The PDK used here is IHP SG13G2 with a modified .lib file: the timing, capacitance and power values were changed, while the .lef, .gds and wire RC files are unchanged. All results below are for the modified .lib, and differ from what the original PDK gives.

File: src/rtl/rgb_fade_sequencer.sv
// RGB keyframe fade sequencer: ramps three 8-bit PWM duties by one LSB per fade
// tick toward the active keyframe, holds for a number of ticks, then advances.
module rgb_fade_sequencer #(
    parameter int PRESCALER  = 8,
    parameter int NUM_KEYS   = 4,
    parameter int HOLD_TICKS = 16,
    parameter int IDX_W      = $clog2(NUM_KEYS)
) (
    input  logic             clk,
    input  logic             rst_n,
    input  logic             enable,
    input  logic             cfg_valid,
    output logic             cfg_ready,
    input  logic [IDX_W-1:0] cfg_index,
    input  logic [23:0]      cfg_rgb,
    output logic [7:0]       duty_r,
    output logic [7:0]       duty_g,
    output logic [7:0]       duty_b,
    output logic             duty_valid,
    output logic [IDX_W-1:0] key_index,
    output logic             busy
);

    localparam int CNT_W  = $clog2(PRESCALER + 1);
    localparam int HOLD_W = $clog2(HOLD_TICKS + 1);

    localparam logic [CNT_W-1:0]  CNT_LAST  = CNT_W'(PRESCALER - 1);
    localparam logic [HOLD_W-1:0] HOLD_LOAD = HOLD_W'(HOLD_TICKS);
    localparam logic [HOLD_W-1:0] HOLD_ONE  = HOLD_W'(1);
    localparam logic [IDX_W-1:0]  IDX_LAST  = IDX_W'(NUM_KEYS - 1);

    typedef enum logic [1:0] {
        ST_IDLE = 2'd0,
        ST_FADE = 2'd1,
        ST_HOLD = 2'd2
    } state_t;

    state_t            state;
    state_t            state_nxt;
    logic [CNT_W-1:0]  prescale_cnt;
    logic [CNT_W-1:0]  cnt_nxt;
    logic [HOLD_W-1:0] hold_cnt;
    logic [HOLD_W-1:0] hold_nxt;
    logic [IDX_W-1:0]  key_nxt;
    logic [7:0]        r_nxt;
    logic [7:0]        g_nxt;
    logic [7:0]        b_nxt;
    logic              duty_valid_nxt;

    logic [23:0] key_table [NUM_KEYS];
    logic [23:0] target;
    logic [31:0] cfg_index_ext;
    logic [31:0] key_index_ext;
    logic        tick;
    logic        at_target;

    assign cfg_ready     = 1'b1;
    assign busy          = (state != ST_IDLE);
    assign cfg_index_ext = 32'(cfg_index);
    assign key_index_ext = 32'(key_index);

    // Writes are matched against each legal entry, so an out-of-range index
    // simply never matches and is dropped.
    always_ff @(posedge clk or negedge rst_n) begin
        if (!rst_n) begin
            for (int i = 0; i < NUM_KEYS; i++) begin
                key_table[i] <= 24'h000000;
            end
        end else if (cfg_valid) begin
            for (int i = 0; i < NUM_KEYS; i++) begin
                if (cfg_index_ext == 32'(i)) begin
                    key_table[i] <= cfg_rgb;
                end
            end
        end
    end

    always_comb begin
        target = 24'h000000;
        for (int i = 0; i < NUM_KEYS; i++) begin
            if (key_index_ext == 32'(i)) begin
                target = key_table[i];
            end
        end
    end

    function automatic logic [7:0] step_toward(input logic [7:0] cur, input logic [7:0] tgt);
        logic [7:0] res;
        res = cur;
        if (cur < tgt) begin
            res = cur + 8'd1;
        end else if (cur > tgt) begin
            res = cur - 8'd1;
        end
        return res;
    endfunction

    assign tick      = (state != ST_IDLE) && (prescale_cnt == CNT_LAST);
    assign at_target = (duty_r == target[23:16]) &&
                       (duty_g == target[15:8])  &&
                       (duty_b == target[7:0]);

    always_comb begin
        state_nxt = state;
        cnt_nxt   = prescale_cnt;
        hold_nxt  = hold_cnt;
        key_nxt   = key_index;
        r_nxt     = duty_r;
        g_nxt     = duty_g;
        b_nxt     = duty_b;

        case (state)
            ST_IDLE: begin
                cnt_nxt  = '0;
                hold_nxt = '0;
                r_nxt    = 8'd0;
                g_nxt    = 8'd0;
                b_nxt    = 8'd0;
                if (enable) begin
                    state_nxt = ST_FADE;
                    key_nxt   = '0;
                end
            end
            ST_FADE: begin
                cnt_nxt = tick ? '0 : prescale_cnt + 1'b1;
                // Arrival is checked every clock so a retarget onto the current
                // duties ends the fade without waiting for a tick.
                if (at_target) begin
                    state_nxt = ST_HOLD;
                    hold_nxt  = HOLD_LOAD;
                end else if (tick) begin
                    r_nxt = step_toward(duty_r, target[23:16]);
                    g_nxt = step_toward(duty_g, target[15:8]);
                    b_nxt = step_toward(duty_b, target[7:0]);
                end
            end
            ST_HOLD: begin
                cnt_nxt = tick ? '0 : prescale_cnt + 1'b1;
                if (tick) begin
                    if (hold_cnt <= HOLD_ONE) begin
                        hold_nxt  = '0;
                        state_nxt = ST_FADE;
                        key_nxt   = (key_index == IDX_LAST) ? '0 : key_index + 1'b1;
                    end else begin
                        hold_nxt = hold_cnt - 1'b1;
                    end
                end
            end
            default: begin
                state_nxt = ST_IDLE;
            end
        endcase

        if ((state != ST_IDLE) && !enable) begin
            state_nxt = ST_IDLE;
            cnt_nxt   = '0;
            hold_nxt  = '0;
            key_nxt   = '0;
            r_nxt     = 8'd0;
            g_nxt     = 8'd0;
            b_nxt     = 8'd0;
        end

        duty_valid_nxt = ({r_nxt, g_nxt, b_nxt} != {duty_r, duty_g, duty_b});
    end

    always_ff @(posedge clk or negedge rst_n) begin
        if (!rst_n) begin
            state        <= ST_IDLE;
            prescale_cnt <= '0;
            hold_cnt     <= '0;
            key_index    <= '0;
            duty_r       <= 8'd0;
            duty_g       <= 8'd0;
            duty_b       <= 8'd0;
            duty_valid   <= 1'b0;
        end else begin
            state        <= state_nxt;
            prescale_cnt <= cnt_nxt;
            hold_cnt     <= hold_nxt;
            key_index    <= key_nxt;
            duty_r       <= r_nxt;
            duty_g       <= g_nxt;
            duty_b       <= b_nxt;
            duty_valid   <= duty_valid_nxt;
        end
    end

endmodule
File: config.mk
export PLATFORM = ihp-sg13g2
export DESIGN_NAME = rgb_fade_sequencer
export DESIGN_NICKNAME = d
export VERILOG_FILES = /design/src/rtl/rgb_fade_sequencer.sv
export SDC_FILE = /design/constraint.sdc
export NUM_CORES = 1
export LEC_CHECK = 0
export BUFFER_PORTS_ARGS = -buffer_cell sg13g2_buf_1
export CAP_MARGIN = 5
export CORE_ASPECT_RATIO = 0.9
export CORE_MARGIN = 20
export CORE_UTILIZATION = 50
export CTS_BUF_LIST = sg13g2_buf_8 sg13g2_buf_16
export CTS_CLUSTER_SIZE = 6
export DETAILED_ROUTE_END_ITERATION = 7
export GPL_ROUTABILITY_DRIVEN = 0
export LIB_FILES = /design/modified/sg13g2_stdcell_typ_1p20V_25C.lib
export PLACE_DENSITY = 0.75
export SLEW_MARGIN = 20
export SYNTH_ARGS = -nofsm -noshare
export SYNTH_HDL_FRONTEND = slang
export SYNTH_SLANG_ARGS = --single-unit
File: constraint.sdc
create_clock -name clk -period 4.29 [get_ports clk]
set_input_delay 0.858 -clock clk [delete_from_list [all_inputs] [get_ports clk]]
set_output_delay 0.858 -clock clk [all_outputs]
set_load 0.02 [all_outputs]
File: ihp-sg13g2_excerpts/config.mk
# Some lines of ihp-sg13g2/config.mk
# The design's config.mk overrides what is set with ?=.
export DONT_USE_CELLS += \
sg13g2_lgcp_1 \
sg13g2_sighold \
sg13g2_slgcp_1 \
sg13g2_dfrbp_2
export IO_PLACER_V ?= Metal2
export IO_PLACER_H ?= Metal3
export CORE_MARGIN ?= 17.5
export PLACE_DENSITY ?= 0.65
export MIN_ROUTING_LAYER    ?= Metal2
export MAX_ROUTING_LAYER    ?= Metal5
File: ihp-sg13g2_excerpts/tech.lef
# Some lines of ihp-sg13g2/lef/sg13g2_tech.lef
LAYER Metal1
  TYPE ROUTING ;
  DIRECTION HORIZONTAL ;
  PITCH 0.42 ;
  WIDTH 0.16 ;
END Metal1
LAYER Metal2
  TYPE ROUTING ;
  DIRECTION VERTICAL ;
  PITCH 0.48 ;
  WIDTH 0.20 ;
END Metal2
LAYER Metal3
  TYPE ROUTING ;
  DIRECTION HORIZONTAL ;
  PITCH 0.42 ;
  WIDTH 0.20 ;
END Metal3
LAYER Metal4
  TYPE ROUTING ;
  DIRECTION VERTICAL ;
  PITCH 0.48 ;
  WIDTH 0.20 ;
END Metal4
LAYER Metal5
  TYPE ROUTING ;
  DIRECTION HORIZONTAL ;
  PITCH 0.42 ;
  WIDTH 0.20 ;
END Metal5
# Some lines of ihp-sg13g2/lef/sg13g2_stdcell.lef
SITE CoreSite
  CLASS CORE ;
  SIZE 0.48 BY 3.78 ;
END CoreSite
File: ihp-sg13g2_excerpts/setRC.tcl
# Some lines of ihp-sg13g2/setRC.tcl
# Resistance in kohm and capacitance in pF, per um of wire. Final timing uses extracted values instead.
set_layer_rc -layer Metal2 -resistance 2.53519E-03 -capacitance 1.69121E-04
set_layer_rc -layer Metal3 -resistance 1.54329E-03 -capacitance 1.82832E-04
set_layer_rc -layer Metal4 -resistance 6.31424E-04 -capacitance 1.66454E-04
set_layer_rc -layer Metal5 -resistance 6.84051E-04 -capacitance 8.57431E-05
set_wire_rc -signal -resistance 2.07259E-03 -capacitance 1.73072E-04
set_wire_rc -clock -resistance 2.48603E-03 -capacitance 1.44812E-04
File: ihp-sg13g2_excerpts/modified/cells.lib
/* Modified .lib (not the original IHP SG13G2 values) */
/* Excerpt of the modified library that the flow read. It holds, for a selection of cell families,
   the type with the most total area after synthesis of the first run. It also covers part of the
   worst setup path after synthesis of the first run. Delay tables are given for some arcs of that
   path, cut to the rows and columns near its slews and loads. Where several tables fit an arc's
   edges, the slowest sets its delay; tables that set no delay on this path are left out. Further
   tables are examples, with their first few index points only. Other cells, attributes and tables
   are omitted. */
/* /design/modified/sg13g2_stdcell_typ_1p20V_25C.lib (modified) */
library (sg13g2_stdcell_typ_1p20V_25C) {
  delay_model : table_lookup;
  capacitive_load_unit (1,pf);
  leakage_power_unit : "1pW";
  time_unit : "1ns";
  voltage_unit : "1V";
  nom_voltage : 1.2;
  power_lut_template (POWER_7x7ds1) {
    variable_1 : input_transition_time;
    variable_2 : total_output_net_capacitance;
  }
  lu_table_template (TIMING_DELAY_7x7ds1) {
    variable_1 : input_net_transition;
    variable_2 : total_output_net_capacitance;
  }
  power_lut_template (passive_POWER_7x1ds1) {
    variable_1 : input_transition_time;
  }
  cell (sg13g2_a21oi_1) {
    area : 9.072;
    cell_leakage_power : 51.5147;
    pin (Y) {
      direction : "output";
      function : "!((A1*A2)+B1)";
      max_capacitance : 0.3;
      timing () {
        related_pin : "A1";
        timing_sense : negative_unate;
        timing_type : combinational;
        cell_rise (TIMING_DELAY_7x7ds1) {
          index_1 ("0.0186, 0.0966");
          index_2 ("0.001, 0.0234, 0.039");
          values ( \
            "0.0487866, 0.185851, 0.279485", \
            "0.0755537, 0.219608, 0.313684" \
          );
        }
      }
    }
    pin (A1) {
      direction : "input";
      capacitance : 0.00352629;
      rise_capacitance : 0.00349353;
      fall_capacitance : 0.00355905;
    }
    pin (A2) {
      direction : "input";
      capacitance : 0.0035679;
      rise_capacitance : 0.00362211;
      fall_capacitance : 0.0035137;
    }
    pin (B1) {
      direction : "input";
      capacitance : 0.0033676;
      rise_capacitance : 0.0034501;
      fall_capacitance : 0.00328511;
    }
  }
  cell (sg13g2_and2_1) {
    area : 9.072;
    cell_leakage_power : 83.9421;
    pin (X) {
      direction : "output";
      function : "(A*B)";
      max_capacitance : 0.3;
      timing () {
        related_pin : "A";
        timing_sense : positive_unate;
        timing_type : combinational;
        cell_rise (TIMING_DELAY_7x7ds1) {
          index_1 ("0.0966, 0.174, 0.3294, 0.6408");
          index_2 ("0.001, 0.0234");
          values ( \
            "0.163489, 0.279287", \
            "0.198554, 0.315724", \
            "0.248114, 0.370125", \
            "0.314196, 0.448263" \
          );
        }
      }
    }
    pin (A) {
      direction : "input";
      capacitance : 0.0030765;
      rise_capacitance : 0.00307869;
      fall_capacitance : 0.0030743;
    }
    pin (B) {
      direction : "input";
      capacitance : 0.00306871;
      rise_capacitance : 0.00313329;
      fall_capacitance : 0.00300412;
    }
  }
  cell (sg13g2_buf_1) {
    area : 7.2576;
    cell_leakage_power : 72.8092;
    pin (X) {
      direction : "output";
      function : "A";
      max_capacitance : 0.3;
    }
    pin (A) {
      direction : "input";
      capacitance : 0.00217285;
      rise_capacitance : 0.00220102;
      fall_capacitance : 0.00214469;
    }
  }
  cell (sg13g2_buf_16) {
    area : 45.36;
    pin (X) {
      direction : "output";
      function : "A";
      max_capacitance : 4.8;
      timing () {
        related_pin : "A";
        timing_sense : positive_unate;
        timing_type : combinational;
        cell_rise (TIMING_DELAY_7x7ds1) {
          index_1 ("0.0186, 0.0966, 0.174, 0.3294, 0.6408");
          index_2 ("0.001, 0.3744");
          values ( \
            "0.100186, 0.232596", \
            "0.167562, 0.302109", \
            "0.211267, 0.349422", \
            "0.274822, 0.420598", \
            "0.362171, 0.526265" \
          );
        }
      }
    }
    pin (A) {
      direction : "input";
      capacitance : 0.0163679;
      rise_capacitance : 0.0166424;
      fall_capacitance : 0.0160934;
    }
  }
  cell (sg13g2_dfrbpq_1) {
    area : 48.9888;
    cell_leakage_power : 209.312;
    pin (Q) {
      direction : "output";
      function : "IQ";
      max_capacitance : 0.3;
      timing () {
        related_pin : "CLK";
        timing_sense : non_unate;
        timing_type : rising_edge;
        cell_rise (TIMING_DELAY_7x7ds1) {
          index_1 ("0.0186, 0.0966");
          index_2 ("0.0234, 0.039, 0.0648");
          values ( \
            "0.319041, 0.381416, 0.484908", \
            "0.373971, 0.436513, 0.53949" \
          );
        }
      }
    }
    pin (CLK) {
      direction : "input";
      capacitance : 0.00335131;
      rise_capacitance : 0.00359291;
      fall_capacitance : 0.00306944;
      internal_power () {
        rise_power (passive_POWER_7x1ds1) {
          index_1 ("0.0186, 0.0966");
          values ( \
            "0.00751182, 0.00724914" \
          );
        }
      }
    }
    pin (D) {
      direction : "input";
      capacitance : 0.00171774;
      rise_capacitance : 0.00170553;
      fall_capacitance : 0.00172996;
    }
    pin (RESET_B) {
      direction : "input";
      capacitance : 0.00615486;
      rise_capacitance : 0.00616687;
      fall_capacitance : 0.00614484;
    }
    ff (IQ,IQN) {
      clear : "RESET_B'";
      clocked_on : "CLK";
      next_state : "D";
    }
  }
  cell (sg13g2_inv_1) {
    area : 5.4432;
    cell_leakage_power : 40.322;
    pin (Y) {
      direction : "output";
      function : "!(A)";
      max_capacitance : 0.3;
      timing () {
        related_pin : "A";
        timing_sense : negative_unate;
        timing_type : combinational;
        cell_rise (TIMING_DELAY_7x7ds1) {
          index_1 ("0.0186, 0.0966");
          index_2 ("0.001, 0.0234");
          values ( \
            "0.0363995, 0.150268", \
            "0.0705051, 0.225461" \
          );
        }
      }
    }
    pin (A) {
      direction : "input";
      capacitance : 0.0031542;
      rise_capacitance : 0.00321112;
      fall_capacitance : 0.00309728;
    }
  }
  cell (sg13g2_mux2_1) {
    area : 18.144;
    cell_leakage_power : 147.803;
    pin (X) {
      direction : "output";
      function : "(!S*A0)+(S*A1)";
      max_capacitance : 0.3;
      internal_power () {
        related_pin : "S";
        rise_power (POWER_7x7ds1) {
          index_1 ("0.0186, 0.0966, 0.174");
          index_2 ("0.001, 0.0234, 0.039");
          values ( \
            "0.00807833, 0.00841706, 0.00844153", \
            "0.00799703, 0.00831859, 0.00837057", \
            "0.00796926, 0.00822781, 0.00828263" \
          );
        }
      }
    }
    pin (A0) {
      direction : "input";
      capacitance : 0.00264152;
      rise_capacitance : 0.00268186;
      fall_capacitance : 0.00260118;
    }
    pin (A1) {
      direction : "input";
      capacitance : 0.00274038;
      rise_capacitance : 0.00278056;
      fall_capacitance : 0.0027002;
    }
    pin (S) {
      direction : "input";
      capacitance : 0.00479779;
      rise_capacitance : 0.00484176;
      fall_capacitance : 0.00475383;
    }
  }
  cell (sg13g2_mux4_1) {
    area : 38.1024;
    pin (X) {
      direction : "output";
      function : "(A0*(!S0*!S1))+(A1*(S0*!S1))+(A2*(!S0*S1))+(A3*(S0*S1))";
      max_capacitance : 0.3;
      timing () {
        related_pin : "S0";
        timing_sense : negative_unate;
        timing_type : combinational;
        when : "(A2 * !A3 * S1)";
        cell_fall (TIMING_DELAY_7x7ds1) {
          index_1 ("0.0186, 0.0966");
          index_2 ("0.001, 0.0234");
          values ( \
            "0.190938, 0.270263", \
            "0.229739, 0.308926" \
          );
        }
      }
    }
    pin (A0) {
      direction : "input";
      capacitance : 0.00264328;
      rise_capacitance : 0.00268459;
      fall_capacitance : 0.00260197;
    }
    pin (A1) {
      direction : "input";
      capacitance : 0.00262175;
      rise_capacitance : 0.00266052;
      fall_capacitance : 0.00258299;
    }
    pin (A2) {
      direction : "input";
      capacitance : 0.002642;
      rise_capacitance : 0.00268166;
      fall_capacitance : 0.00260233;
    }
    pin (A3) {
      direction : "input";
      capacitance : 0.00270067;
      rise_capacitance : 0.00273922;
      fall_capacitance : 0.00266211;
    }
    pin (S0) {
      direction : "input";
      capacitance : 0.00783634;
      rise_capacitance : 0.00933913;
      fall_capacitance : 0.00633355;
    }
    pin (S1) {
      direction : "input";
      capacitance : 0.00476715;
      rise_capacitance : 0.00481964;
      fall_capacitance : 0.00471466;
    }
  }
  cell (sg13g2_nand2_1) {
    area : 7.2576;
    cell_leakage_power : 43.8726;
    pin (Y) {
      direction : "output";
      function : "!(A*B)";
      max_capacitance : 0.3;
    }
    pin (A) {
      direction : "input";
      capacitance : 0.00383829;
      rise_capacitance : 0.00389376;
      fall_capacitance : 0.00378281;
    }
    pin (B) {
      direction : "input";
      capacitance : 0.0039609;
      rise_capacitance : 0.00411772;
      fall_capacitance : 0.00380407;
    }
  }
  cell (sg13g2_nand4_1) {
    area : 10.8864;
    pin (Y) {
      direction : "output";
      function : "!(A*B*C*D)";
      max_capacitance : 0.3;
      timing () {
        related_pin : "C";
        timing_sense : negative_unate;
        timing_type : combinational;
        cell_fall (TIMING_DELAY_7x7ds1) {
          index_1 ("0.0186, 0.0966, 0.174");
          index_2 ("0.001, 0.0234");
          values ( \
            "0.128287, 0.416525", \
            "0.169841, 0.465105", \
            "0.198876, 0.507335" \
          );
        }
      }
    }
    pin (A) {
      direction : "input";
      capacitance : 0.00381847;
      rise_capacitance : 0.00386029;
      fall_capacitance : 0.00377664;
    }
    pin (B) {
      direction : "input";
      capacitance : 0.00400375;
      rise_capacitance : 0.00413228;
      fall_capacitance : 0.00387521;
    }
    pin (C) {
      direction : "input";
      capacitance : 0.00402866;
      rise_capacitance : 0.0041741;
      fall_capacitance : 0.00388323;
    }
    pin (D) {
      direction : "input";
      capacitance : 0.00398912;
      rise_capacitance : 0.00415129;
      fall_capacitance : 0.00382697;
    }
  }
  cell (sg13g2_nor2_1) {
    area : 7.2576;
    cell_leakage_power : 54.7295;
    pin (Y) {
      direction : "output";
      function : "!(A+B)";
      max_capacitance : 0.3;
    }
    pin (A) {
      direction : "input";
      capacitance : 0.00398329;
      rise_capacitance : 0.00394596;
      fall_capacitance : 0.00402063;
    }
    pin (B) {
      direction : "input";
      capacitance : 0.00382397;
      rise_capacitance : 0.00392053;
      fall_capacitance : 0.0037274;
    }
  }
  cell (sg13g2_nor4_2) {
    area : 21.7728;
    pin (Y) {
      direction : "output";
      function : "!(A+B+C+D)";
      max_capacitance : 0.6;
      timing () {
        related_pin : "A";
        timing_sense : negative_unate;
        timing_type : combinational;
        cell_rise (TIMING_DELAY_7x7ds1) {
          index_1 ("0.174, 0.3294");
          index_2 ("0.001, 0.0468, 0.078");
          values ( \
            "0.183977, 0.517985, 0.740287", \
            "0.211124, 0.559169, 0.782198" \
          );
        }
      }
    }
    pin (A) {
      direction : "input";
      capacitance : 0.00754413;
      rise_capacitance : 0.00745698;
      fall_capacitance : 0.00763127;
    }
    pin (B) {
      direction : "input";
      capacitance : 0.00748948;
      rise_capacitance : 0.00746675;
      fall_capacitance : 0.0075122;
    }
    pin (C) {
      direction : "input";
      capacitance : 0.0074304;
      rise_capacitance : 0.0074672;
      fall_capacitance : 0.0073936;
    }
    pin (D) {
      direction : "input";
      capacitance : 0.0072495;
      rise_capacitance : 0.00749147;
      fall_capacitance : 0.00700753;
    }
  }
  cell (sg13g2_o21ai_1) {
    area : 9.072;
    cell_leakage_power : 105.111;
    pin (Y) {
      direction : "output";
      function : "!((A1+A2)*B1)";
      max_capacitance : 0.3;
      timing () {
        related_pin : "A2";
        timing_sense : negative_unate;
        timing_type : combinational;
        cell_rise (TIMING_DELAY_7x7ds1) {
          index_1 ("0.0186, 0.0966");
          index_2 ("0.001, 0.0234");
          values ( \
            "0.0666715, 0.246655", \
            "0.100203, 0.287271" \
          );
        }
      }
      internal_power () {
        related_pin : "B1";
        rise_power (POWER_7x7ds1) {
          index_1 ("0.0186, 0.0966");
          index_2 ("0.001, 0.0234");
          values ( \
            "0.00112199, 0.00146223", \
            "0.00102038, 0.00130586" \
          );
        }
      }
    }
    pin (A1) {
      direction : "input";
      capacitance : 0.00360756;
      rise_capacitance : 0.00370667;
      fall_capacitance : 0.00350844;
    }
    pin (A2) {
      direction : "input";
      capacitance : 0.00357444;
      rise_capacitance : 0.00377447;
      fall_capacitance : 0.00337442;
    }
    pin (B1) {
      direction : "input";
      capacitance : 0.0034343;
      rise_capacitance : 0.00353059;
      fall_capacitance : 0.00333801;
    }
  }
  cell (sg13g2_or3_1) {
    area : 12.7008;
    cell_leakage_power : 69.4961;
    pin (X) {
      direction : "output";
      function : "(A+B+C)";
      max_capacitance : 0.3;
      timing () {
        related_pin : "A";
        timing_sense : positive_unate;
        timing_type : combinational;
        cell_rise (TIMING_DELAY_7x7ds1) {
          index_1 ("0.0186, 0.0966, 0.174");
          index_2 ("0.001, 0.0234");
          values ( \
            "0.0871511, 0.178466", \
            "0.142347, 0.234194", \
            "0.179873, 0.273194" \
          );
        }
      }
    }
    pin (A) {
      direction : "input";
      capacitance : 0.00352815;
      rise_capacitance : 0.00354254;
      fall_capacitance : 0.00351378;
    }
    pin (B) {
      direction : "input";
      capacitance : 0.00343758;
      rise_capacitance : 0.00348756;
      fall_capacitance : 0.0033876;
    }
    pin (C) {
      direction : "input";
      capacitance : 0.00326819;
      rise_capacitance : 0.00339917;
      fall_capacitance : 0.00313722;
    }
  }
  cell (sg13g2_tiehi) {
    area : 7.2576;
    cell_leakage_power : 24.9684;
    pin (L_HI) {
      direction : "output";
      function : "1";
    }
  }
  cell (sg13g2_xnor2_1) {
    area : 14.5152;
    cell_leakage_power : 126.599;
    pin (Y) {
      direction : "output";
      function : "!(A^B)";
      max_capacitance : 0.3;
      timing () {
        related_pin : "B";
        timing_sense : non_unate;
        timing_type : combinational;
        cell_rise (TIMING_DELAY_7x7ds1) {
          index_1 ("0.0186, 0.0966, 0.174");
          index_2 ("0.001, 0.0234, 0.039");
          values ( \
            "0.0532682, 0.203637, 0.305363", \
            "0.0852462, 0.244332, 0.346386", \
            "0.105301, 0.283062, 0.38621" \
          );
        }
      }
    }
    pin (A) {
      direction : "input";
      capacitance : 0.00747698;
      rise_capacitance : 0.00752112;
      fall_capacitance : 0.00743284;
    }
    pin (B) {
      direction : "input";
      capacitance : 0.00676745;
      rise_capacitance : 0.00679578;
      fall_capacitance : 0.00673912;
    }
  }
}
# results with the modified .lib
# After elaboration in Yosys (flattened, before gate mapping)
# Index checks and enable logic that the tools add are counted.
[classes]
n_addsub = 9
mux = 42
order_cmp = 7
reduce_logical = 20
eq_ne = 17
[op_table]
columns = ["cell", "count"]
rows = [
  ["2-to-1 mux 8 bit", 15],
  ["2-to-1 mux 24 bit", 4],
  ["zero test 32 bit", 2],
  ["one-hot mux 8 bit (2 select lines)", 3],
  ["adder 8 x 1 -> 8 bit, second input constant", 3],
  ["equality test 8 bit", 3],
  ["> comparator 8 bit", 3],
  ["< comparator 8 bit", 3],
  ["!= test 24 bit", 1],
  ["subtractor 8 x 1 -> 8 bit, second input constant", 3],
  ["2-to-1 mux 2 bit", 10],
  ["2-to-1 mux 5 bit", 4],
  ["one-hot mux 5 bit (3 select lines)", 1],
  ["!= test 3 bit, second input constant", 4],
  ["equality test 2 bit, second input constant", 5],
  ["2-to-1 mux 4 bit", 2],
  ["one-hot mux 4 bit (2 select lines)", 1],
  ["AND reduction 2 bit", 4],
  ["AND reduction 4 bit", 2],
  ["equality test 2 x 1 -> 1 bit, second input constant", 3],
  ["one-hot mux 2 bit (3 select lines)", 1],
  ["nonzero test 3 bit", 2],
  ["<= comparator 5 x 1 -> 1 bit, second input constant", 1],
  ["subtractor 5 x 1 -> 5 bit, second input constant", 1],
  ["11 further kinds", 14],
]
[word_totals]
regBits = 134
out_inout_bits = 29
in_bits = 30

# Longest topological paths before layout
# Gate-level depths: netlist of the first run.
[depth]
depth_word = 13
ltp_mapped = 13

# Worst setup path before layout of the first run
# No wires, ideal clock.
[synth_path]
kind = "reg2reg"
from = "register key_index[0]"
to = "register state[1]"
path_slack_ns = 1.171
arrival_ns = 2.938
period_less_slack_ns = 3.119
required_ns = 4.109
stages_incl_launch_ff = 12
cell_sequence = "dfrbpq_1 > buf_16 > buf_16 > mux4_1 > xnor2_1 > nand4_1 > nor4_2 > and2_1 > nand4_1 > and2_1 > o21ai_1 > and2_1"
[synth_between]
elab_chain_len = 10
word_cells_on_any_way = 15
cone_classes = "eq/ne (7); mux (4); reduce/logical (4)"
[synth_rtl]
columns = ["element", "line_no", "text"]
rows = [
  ["start, declared", "20", "output logic [IDX_W-1:0] key_index,"],
  ["start signal, assigned", "181", "key_index <= key_nxt;"],
  ["zero test 32 bit", "81", "if (key_index_ext == 32'(i)) begin"],
  ["2-to-1 mux 24 bit (3 in a row)", "81", ""],
  ["2-to-1 mux 24 bit *", "81", ""],
  ["equality test 8 bit (on tied branches)", "99, 100", ""],
  ["logical AND 1 bit", "99", "assign at_target = (duty_r == target[23:16]) &&"],
  ["logical AND 1 bit *", "100", "(duty_g == target[15:8]) &&"],
  ["!= test 3 bit (no line) *", "-", ""],
  ["AND reduction 4 bit (no line) *", "-", ""],
  ["end signal, assigned", "178", "state <= state_nxt;"],
  ["end, declared", "38", "state_t state;"],
]
# Every way passes the cells marked *; elsewhere a longest branch is shown, timed or not.
# A chain may end at the register's enable or synchronous reset.

# Worst setup path in the final report of the first run
# Same ends and word-level chain as after synthesis.

# Cells and area after synthesis of the first run, for the excerpt's cell types
[synth_cell_usage]
columns = ["cell", "count", "area_um2"]
rows = [
  ["dfrbpq_1", 134, 6564.5],
  ["mux2_1", 112, 2032.1],
  ["mux4_1", 22, 838.3],
  ["o21ai_1", 36, 326.6],
  ["buf_1", 42, 304.8],
  ["nor2_1", 39, 283.0],
  ["xnor2_1", 19, 275.8],
  ["nand2_1", 34, 246.8],
  ["a21oi_1", 25, 226.8],
  ["inv_1", 31, 168.7],
  ["and2_1", 18, 163.3],
  ["nand4_1", 13, 141.5],
  ["buf_16", 3, 136.1],
  ["or3_1", 9, 114.3],
  ["nor4_2", 3, 65.3],
  ["tiehi", 1, 7.3],
  ["other types (19)", 147, 1630.8],
  ["total", 688, 13526.0],
]

# Cell delays on the worst setup path before layout of the first run
# No wires, ideal clock.
[synth_launch]
kind = "reg2reg"
launch_clk_at_ns = 0.0000
[synth_path_arcs]
columns = ["cell", "arc", "edge_in_out", "input_slew_ns", "load_pF", "cell_delay_ns", "out_arrival_ns"]
rows = [
  ["dfrbpq_1", "CLK->Q", "rise->rise", 0.0000, 0.0366, 0.3589, 0.3589],
  ["buf_16", "A->X", "rise->rise", 0.2248, 0.0380, 0.2460, 0.6049],
  ["buf_16", "A->X", "rise->rise", 0.0592, 0.0780, 0.1628, 0.7677],
  ["mux4_1", "S0->X", "rise->fall", 0.0623, 0.0176, 0.2713, 1.0390],
  ["xnor2_1", "B->Y", "fall->rise", 0.0813, 0.0042, 0.1013, 1.1403],
  ["nand4_1", "C->Y", "rise->fall", 0.0988, 0.0114, 0.3075, 1.4478],
  ["nor4_2", "A->Y", "fall->rise", 0.2674, 0.0136, 0.2946, 1.7424],
  ["and2_1", "A->X", "rise->rise", 0.2220, 0.0081, 0.2514, 1.9938],
  ["nand4_1", "C->Y", "rise->fall", 0.0866, 0.0169, 0.3738, 2.3676],
  ["and2_1", "B->X", "fall->fall", 0.4006, 0.0064, 0.2989, 2.6665],
  ["o21ai_1", "A2->Y", "fall->rise", 0.0695, 0.0031, 0.1062, 2.7726],
  ["and2_1", "B->X", "rise->rise", 0.0853, 0.0017, 0.1652, 2.9378],
]
[synth_capture]
arrival_ns = 2.9378
required_ns = 4.1087
path_slack_ns = 1.1709

# results with the modified .lib
==> metrics.txt, run 1 <==
via/cell ratio=6.90; CP Data Arrival Time=4.36 ns; DP Worst Slack=0.520 ns; Setup CP Type=reg -> reg; port bufs=57; CTS root buf=buf_8; Yosys warnings=1; P_leak=366 nW; Core Rows=40; layout net count=838; Crit path top cell by count=and2_1; Fill cells=1,270; Die Y=196 um; FF+latch area=6560 um^2; clk sinks=134; startpoint types=register; antenna cells=0; reg2reg start=key_index[0]$_DFFE_PN0P_; Vias=5,603; DR DRC count=0; io pins=59; footprint of the multi-input gates=6200 um^2; largest net degree at the start of global routing=17; syn nets=718; main area contributors after synthesis=dfrbpq_1, mux2_1, mux4_1, o21ai_1, buf_1; CP Capture Type=register; leading area contributor after synthesis=dfrbpq_1; number of distinct library cells after synthesis=35; CTS tree=done; CP cell instances=buf_1 > mux4_1 > inv_1 > nand2_1 > nand3_1 > nor4_2 > nand4_1 > and2_1 > o21ai_1 > and2_1; first-pass GRT wire length=39,500 um; GRT overflow=0; H-tree depth=5; setup slack after layout=0.489 ns; gr usage total=8.18%; vias in the first global route=5,841; Clock transition at path regs=0.05 ns; Initial Utilization=51.8%; Slew HR=67.9%; core footprint=26,100 um^2; drt pass-1 iters=4; VDD IR max=4.28 mV; unrepaired setup endpoints after global routing=no; Syn Area/Cell=19.7 um^2; Final Cycle Share=88.6%; FF-to-FF End=state[1]$_DFFE_PN0P_; R2R Setup Slk=0.49 ns; clock latency on the worst-skew pair=0.74 ns; Hold Crit Start=key_table[84]$_DFFE_PN0P_; clock period minus worst slack=3.80 ns; worst hold stages=1; Setup Viol. Count Final=0; Placement Cell Area=13,900 um^2; Cell Area, Synth=13,500 um^2; Post-CTS Setup Inserts=0; worst-margin pin slew=0.804 ns; Non-Filler Instances=812; Reg2Reg Depth=10; initial antenna violation count=0; WP buf/inv=2; total of max-cap violations=0; remaining antenna violation count=0; Setup Skew=0.0128 ns; Critical-path top delay cell=nand4_1; Critical Path Max Stage Delay=0.63 ns; status=complete, but fails checks; synthesized instance count=688; wire per inst=31.0 um; Post-DP HPWL=18,700 um; post-cts sizing count=0; Final Hold Viols=0; 1st-iter DRT viols=312; power per cell area=189 nW/um^2; Sum Neg Setup Slack=0 ns; tap cells=0; CP delay by family, top=simple AND/OR/NAND/NOR gates; critical path required time=4.85 ns; final instance area=15,400 um^2; area delta synth->final=14.0%; class of the worst hold path=reg -> reg; Hold Crit Endpoint=key_table[84]$_DFFE_PN0P_; clock buffer depth=3; f_max=263 MHz; Die W=213 um; die area=41,800 um^2; pins over their fanout limit=1; CTS buffer count=49; fin. max-slew vios=0; top-area cell type share of the netlist area=48.5%; fraction of layout cells with a size suffix above 1=7.02%; Crit Path Max Fanout=8; placed instance count=757; part of the Yosys area used for sequential elements=48.5%; final WL=25,200 um; failing checks=fanout limit; Seq cells post-synth=134; CTS Hold Bufs=0; Power, Total=2.91 mW
==> cells in the mapped netlist, drive strengths merged <==
library cell,count
a21o,9
a21oi,26
a221oi,12
a22oi,8
and2,18
and3,4
and4,1
buf,53
dfrbpq,134
inv,31
mux2,112
mux4,22
nand2,35
nand2b,21
nand3,20
nand3b,3
nand4,13
nor2,39
nor2b,12
nor3,22
nor4,10
o21ai,36
or2,6
or3,9
or4,6
tiehi,1
xnor2,19
xor2,6
==> through the flow <==
| stage | util [%] | hold slack [ns] |
|---|---|---|
| 2_1_floorplan | - | 0.388 |
| 3_3_place_gp | 53.1 | 0.400 |
| 3_5_place_dp | 53.1 | 0.405 |
| 4_1_cts | 59.0 | 0.411 |
| 5_1_grt | 59.0 | 0.398 |
| 6_report | 59.0 | 0.419 |
==> cell families (layout without fill, tap and decap cells) <==
group / Yosys count / after routing / synth area share [%]
xor gates and xnor gates: 25 / 25 / 2.68
AOI/OAI and AO/OA: 91 / 91 / 6.97
buffers and inverters: 84 / 208 / 5.55
other: 1 / 1 / 0.0537
muxes: 134 / 134 / 21.2
and+or+nand+nor: 219 / 219 / 15.0
DFF: 134 / 134 / 48.5
==> state kept, by name, summed over array words and instances (netlist names) <==
signal	count
duty_valid	1
key_table	96
duty_b	8
key_index	2
state	2
duty_g	8
duty_r	8
prescale_cnt	4
hold_cnt	5
==> how the worst max path moves through the flow <==
stage                                         from  cells after the start                   end  slack (ns)
after floorplan           key_index[0]$_DFFE_PN0P_                     11  state[1]$_DFFE_PN0P_        1.17
after global placement    key_index[0]$_DFFE_PN0P_                     10  state[1]$_DFFE_PN0P_        0.61
after detailed placement  key_index[0]$_DFFE_PN0P_                     10  state[1]$_DFFE_PN0P_        0.52
after CTS                 key_index[0]$_DFFE_PN0P_                     10  state[1]$_DFFE_PN0P_        0.51
after global routing      key_index[0]$_DFFE_PN0P_                     10  state[1]$_DFFE_PN0P_        0.28
final                     key_index[0]$_DFFE_PN0P_                     10  state[1]$_DFFE_PN0P_        0.49
==> layout by cell type, fill, tap and decap left out, drive strengths merged, types with 21 or more instances in the layout <==
master | Yosys | layout
nor3 | 22 | 22
nor2 | 39 | 39
nand2b | 21 | 21
nand2 | 35 | 35
mux2 | 112 | 112
mux4 | 22 | 22
a21oi | 26 | 26
buf | 53 | 171
inv | 31 | 37
o21ai | 36 | 36
dfrbpq | 134 | 134
==> final cells by class <==
class	instances	share of cell area (%)
clock buffer	49	9.76
clock inverter	6	0.212
inverter	31	1.09
multi-input combinational	469	40.2
sequential	134	42.6
tie	1	0.0471
timing repair buffer	122	6.06
==> where the power goes <==
| group | switching [mW] | internal, mW |
|---|---|---|
| clock | 0.480 | 0.651 |
| combinational | 0.227 | 0.167 |
| sequential | 0.0820 | 1.30 |
==> layer usage <==
layer | global-route usage (%) | up-vias | wire [um]
Metal1 | - | 2835 | -
Metal2 | 18.7 | 2623 | 12200
Metal3 | 14.3 | 143 | 12200
Metal4 | 0.126 | 2 | 741
Metal5 | 0 | - | 31
Power figures use the tool's default switching activity.
==> inputs of run 2 (changes only) <==
Settings changed: CAP_MARGIN 5 to 20, PLACE_DENSITY 0.75 to 0.79.
# results with the modified .lib
==> metrics.txt, run 2 (synthesis results as in run 1) <==
status=complete, but fails checks (unchanged); failing checks=fanout limit (unchanged); 1st-iter DRT viols=390 (was 312); tap cells=0 (unchanged); antenna cells=0 (unchanged); unrepaired setup endpoints after global routing=no (unchanged); commonest non-fill, non-tap cell in the layout=dfrbpq_1 (unchanged); area delta synth->final=13.7% (was 14.0%); Fill cells=1,256 (was 1,270); Critical Path Max Stage Delay=0.67 ns (was 0.63 ns); port bufs=57 (unchanged); fraction of layout cells with a size suffix above 1=7.05% (was 7.02%); initial antenna violation count=0 (unchanged); CP Capture Type=register (unchanged); power per cell area=189 nW/um^2 (about the same); final WL=26,000 um (was 25,200 um); CP Data Arrival Time=4.39 ns (was 4.36 ns); worst-margin pin slew=0.877 ns (was 0.804 ns); wire per inst=32.1 um (was 31.0 um); Reg2Reg Depth=11 (was 10); class of the worst hold path=reg -> reg (unchanged); die area=41,800 um^2 (unchanged); WP buf/inv=3 (was 2); Placement Cell Area=13,800 um^2 (was 13,900 um^2); post-cts sizing count=0 (unchanged); Vias=5,714 (was 5,603); CP cell instances=buf_1 > buf_1 > mux4_1 > inv_1 > nand2_1 > nand3_1 > nor4_2 > nand4_1 > a21oi_2 > nand4_1 > o21ai_1 (was buf_1 > mux4_1 > inv_1 > nand2_1 > nand3_1 > nor4_2 > nand4_1 > and2_1 > o21ai_1 > and2_1); reg2reg start=key_index[1]$_DFFE_PN0P_ (was key_index[0]$_DFFE_PN0P_); Slew HR=65.0% (was 67.9%); Critical-path top delay cell=nand4_1 (unchanged); core footprint=26,100 um^2 (unchanged); via/cell ratio=7.06 (was 6.90); top routing layer used=Metal5 (unchanged); final instance area=15,400 um^2 (about the same); fin. max-slew vios=0 (unchanged); total of max-cap violations=0 (unchanged); Hold Crit Start=key_table[93]$_DFFE_PN0P_ (was key_table[84]$_DFFE_PN0P_); worst hold stages=1 (unchanged); layout net count=835 (was 838); Die W=213 um (unchanged); f_max=258 MHz (was 263 MHz); max FFs per register=96 (unchanged); Final Hold Viols=0 (unchanged); Sum Neg Setup Slack=0 ns (unchanged); io pins=59 (unchanged); P_leak=368 nW (was 366 nW); largest net degree at the start of global routing=17 (unchanged); FF-to-FF End=hold_cnt[3]$_DFFE_PN0P_ (was state[1]$_DFFE_PN0P_); critical path required time=4.81 ns (was 4.85 ns); clock period minus worst slack=3.87 ns (was 3.80 ns); Hold Crit Endpoint=key_table[93]$_DFFE_PN0P_ (was key_table[84]$_DFFE_PN0P_); H-tree depth=5 (unchanged); clk sinks=134 (unchanged); CTS root buf=buf_8 (unchanged); most frequent cells in the layout=dfrbpq_1, buf_1, mux2_1, nor2_1, inv_1 (unchanged); Final Cycle Share=90.2% (was 88.6%); clock buffer depth=3 (unchanged); Setup Viol. Count Final=0 (unchanged); Most flops, register=key_table (unchanged); DR DRC count=0 (unchanged); Die Y=196 um (unchanged); Setup Skew=0.0131 ns (was 0.0128 ns); remaining antenna violation count=0 (unchanged); VDD IR max=1.39 mV (was 4.28 mV); gr usage total=8.34% (was 8.18%); Setup CP Type=reg -> reg (unchanged); vias in the first global route=5,825 (was 5,841); wl on Metal2=13,000 um (was 12,200 um); wire length on Metal4=1060 um (was 741 um); Core Rows=40 (unchanged); pins over their fanout limit=1 (unchanged); Crit Path Max Fanout=8 (unchanged); CP delay by family, top=simple AND/OR/NAND/NOR gates (unchanged); Clock transition at path regs=0.04 ns (was 0.05 ns); first-pass GRT wire length=40,400 um (was 39,500 um); clock latency on the worst-skew pair=0.74 ns (about the same); drt pass-1 iters=5 (was 4); GRT overflow=0 (unchanged); wire length on Metal3=11,800 um (was 12,200 um); R2R Setup Slk=0.42 ns (was 0.49 ns); CTS tree=done (unchanged); CTS buffer count=49 (unchanged); Initial Utilization=51.8% (unchanged); Post-DP HPWL=19,300 um (was 18,700 um); CTS Hold Bufs=0 (unchanged); Util after Layout=58.9% (was 59.0%); Post-CTS Setup Inserts=0 (unchanged); startpoint types=register (unchanged)
-- run 2: cell types whose count changed in the layout (fill, tap and decap cells not counted), sizes merged --
| cell | change |
|---|---|
| buf | -3 |
-- run 2: where the power goes --
| part | total [mW] | switching [mW] | internal, mW |
|---|---|---|---|
| Sequential | 1.38 | 0.0823 | 1.30 |
| Clock | 1.13 | 0.479 | 0.651 |
| Combinational | 0.400 | 0.233 | 0.166 |
| Total | 2.91 | 0.794 | 2.12 |
-- run 2: layout make-up --
class | instances | area (um^2) | area share (%)
Inverter | 31 | 169 | 1.10
Multi-Input combinational cell | 469 | 6200 | 40.3
Clock inverter | 6 | 32.7 | 0.212
Timing Repair Buffer | 119 | 898 | 5.84
Tie cell | 1 | 7.26 | 0.0472
Clock buffer | 49 | 1500 | 9.78
Sequential cell | 134 | 6560 | 42.7
-- run 2: metrics by stage --
| stage | instances | hold slack, ns | total power, mW | setup WS, ns |
|---|---|---|---|---|
| 6_report | 809 | 0.421 | 2.91 | 0.421 |
| 5_1_grt | 809 | 0.398 | 3.03 | 0.0259 |
| 4_1_cts | 809 | 0.404 | 2.91 | 0.448 |
| 3_5_place_dp | 754 | 0.402 | 1.79 | 0.507 |
| 3_3_place_gp | 754 | 0.400 | 1.76 | 0.696 |
| 2_1_floorplan | 688 | 0.388 | 1.66 | 1.17 |
-- run 2: worst max-delay path by stage --
stage	from	endpoint	cells past startpoint
3_5_place_dp	key_index[1]$_DFFE_PN0P_	hold_cnt[3]$_DFFE_PN0P_	11
4_1_cts	key_index[1]$_DFFE_PN0P_	hold_cnt[3]$_DFFE_PN0P_	11
2_1_floorplan	key_index[0]$_DFFE_PN0P_	state[1]$_DFFE_PN0P_	11
5_1_grt	key_index[1]$_DFFE_PN0P_	hold_cnt[3]$_DFFE_PN0P_	11
3_3_place_gp	key_index[1]$_DFFE_PN0P_	state[1]$_DFFE_PN0P_	11
6_report	key_index[1]$_DFFE_PN0P_	hold_cnt[3]$_DFFE_PN0P_	11
-- run 2: metal layers --
metal / vias to the layer above / global-route usage, %
Metal5: - / 0
Metal4: 12 / 0.0631
Metal3: 187 / 13.6
Metal2: 2693 / 20.4
Metal1: 2822 / -
==> inputs of run 3 (changes only) <==
Settings changed: CELL_PAD_IN_SITES_DETAIL_PLACEMENT from default to 0, CELL_PAD_IN_SITES_GLOBAL_PLACEMENT from default to 1, PLACE_DENSITY 0.79 to 0.91.
# results with the modified .lib
==> metrics.txt, run 3 (synthesis results as in run 1) <==
status=complete, but fails checks (unchanged); failing checks=fanout limit (unchanged); first-pass GRT wire length=41,700 um (was 40,400 um); DR DRC count=0 (unchanged); Crit Path Max Fanout=7 (was 8); Final Hold Viols=0 (unchanged); Most flops, register=key_table (unchanged); pins over their fanout limit=1 (unchanged); Core Rows=40 (unchanged); antenna cells=0 (unchanged); Initial Utilization=51.8% (unchanged); WP depth=11 (unchanged); CTS Hold Bufs=0 (unchanged); core footprint=26,100 um^2 (unchanged); wire per inst=32.7 um (was 32.1 um); Sum Neg Setup Slack=0 ns (unchanged); worst-margin pin slew=0.803 ns (was 0.877 ns); clock buffer depth=3 (unchanged); max FFs per register=96 (unchanged); via/cell ratio=7.04 (was 7.06); remaining antenna violation count=0 (unchanged); startpoint types=register (unchanged); Critical Path Max Stage Delay=0.66 ns (was 0.67 ns); clk sinks=134 (unchanged); CP Capture Type=register (unchanged); Die W=213 um (unchanged); largest net degree at the start of global routing=17 (unchanged); f_max=259 MHz (was 258 MHz); CTS root buf=buf_8 (unchanged); post-cts sizing count=0 (unchanged); Setup CP Type=reg -> reg (unchanged); vias in the first global route=5,942 (was 5,825); die area=41,800 um^2 (unchanged); CTS buffer count=49 (unchanged); area delta synth->final=13.9% (was 13.7%); power per cell area=191 nW/um^2 (was 189 nW/um^2); tap cells=0 (unchanged); Slew HR=68.0% (was 65.0%); commonest non-fill, non-tap cell in the layout=dfrbpq_1 (unchanged); H-tree depth=5 (unchanged); WP buf/inv=2 (was 3); critical path required time=4.84 ns (was 4.81 ns); Post-CTS Setup Inserts=0 (unchanged); clock period minus worst slack=3.87 ns (about the same); class of the worst hold path=reg -> reg (unchanged); Fill cells=1,283 (was 1,256); initial antenna violation count=0 (unchanged); CP delay by family, top=simple AND/OR/NAND/NOR gates (unchanged); most frequent cells in the layout=dfrbpq_1, buf_1, mux2_1, nor2_1, inv_1 (unchanged); CP cell instances=buf_1 > buf_1 > nor2_1 > a22oi_1 > and4_1 > nand3_1 > nor4_2 > nand4_1 > and2_1 > o21ai_1 > and2_1 (was buf_1 > buf_1 > mux4_1 > inv_1 > nand2_1 > nand3_1 > nor4_2 > nand4_1 > a21oi_2 > nand4_1 > o21ai_1); Clock transition at path regs=0.05 ns (was 0.04 ns); total of max-cap violations=0 (unchanged); Reg2Reg Depth=11 (unchanged); GRT overflow=0 (unchanged); Setup Viol. Count Final=0 (unchanged); clock latency on the worst-skew pair=0.74 ns (about the same); 1st-iter DRT viols=309 (was 390); VDD IR max=2.26 mV (was 1.39 mV); final WL=26,600 um (was 26,000 um); port bufs=57 (unchanged); Post-DP HPWL=19,600 um (was 19,300 um); CTS tree=done (unchanged); layout net count=839 (was 835); Final Cycle Share=90.1% (was 90.2%); io pins=59 (unchanged); P_leak=364 nW (was 368 nW); Fin Hold WS=0.420 ns (was 0.421 ns); worst hold stages=1 (unchanged); gr usage total=8.60% (was 8.34%); Die Y=196 um (unchanged); Setup Skew=0.0170 ns (was 0.0131 ns); Vias=5,722 (was 5,714); CP Data Arrival Time=4.42 ns (was 4.39 ns); drt pass-1 iters=4 (was 5); fin. max-slew vios=0 (unchanged); fraction of layout cells with a size suffix above 1=7.50% (was 7.05%); unrepaired setup endpoints after global routing=no (unchanged); Critical-path top delay cell=nand4_1 (unchanged)
[run 3: stage by stage]
stage                     cell area, um^2  utilization (%)  cells  power [mW]  worst slack (ns)
after global placement              13900             53.1    758        1.77             0.641
after floorplan                     13500                -    688        1.66              1.17
final                               15400             58.9    813        2.93             0.424
after global routing                15400             58.9    813        3.06             0.198
after CTS                           15400             58.9    813        2.94             0.458
after detailed placement            13900             53.1    758        1.79             0.492
[run 3: cell type report]
class / count / area, um^2 / share of cell area, %
tie cells: 1 / 7.26 / 0.0471
repair buffers: 123 / 920 / 5.97
inverters: 31 / 169 / 1.10
clock buffers: 49 / 1500 / 9.77
clock inverters: 6 / 32.7 / 0.212
multi-input cells: 469 / 6200 / 40.3
flip-flops and latches: 134 / 6560 / 42.6
[run 3: final timing paths]
check,slack [ns],to,startpoint
setup / recovery,0.42,state[1]$_DFFE_PN0P_,key_index[0]$_DFFE_PN0P_
hold / removal,0.42,key_table[72]$_DFFE_PN0P_,key_table[72]$_DFFE_PN0P_
setup reg to reg,0.42,state[1]$_DFFE_PN0P_,key_index[0]$_DFFE_PN0P_
hold reg to reg,0.42,key_table[72]$_DFFE_PN0P_,key_table[72]$_DFFE_PN0P_
max in group asynchronous,2.09,key_index[1]$_DFFE_PN0P_,rst_n
min in group asynchronous,1.09,duty_r[4]$_DFF_PN0_,rst_n
[run 3: power breakdown]
part | switching, mW | total [mW] | internal, mW
sequential | 0.0876 | 1.39 | 1.30
clock | 0.490 | 1.14 | 0.651
combinational | 0.238 | 0.405 | 0.167
total | 0.816 | 2.93 | 2.12
[run 3: metal layers]
| metal | routed length [um] | vias up | GRT usage (%) |
|---|---|---|---|
| Metal1 | - | 2835 | - |
| Metal3 | 12200 | 138 | 14.3 |
| Metal2 | 13500 | 2749 | 20.6 |
| Metal5 | 0 | - | 0 |
| Metal4 | 893 | 0 | 0.263 |
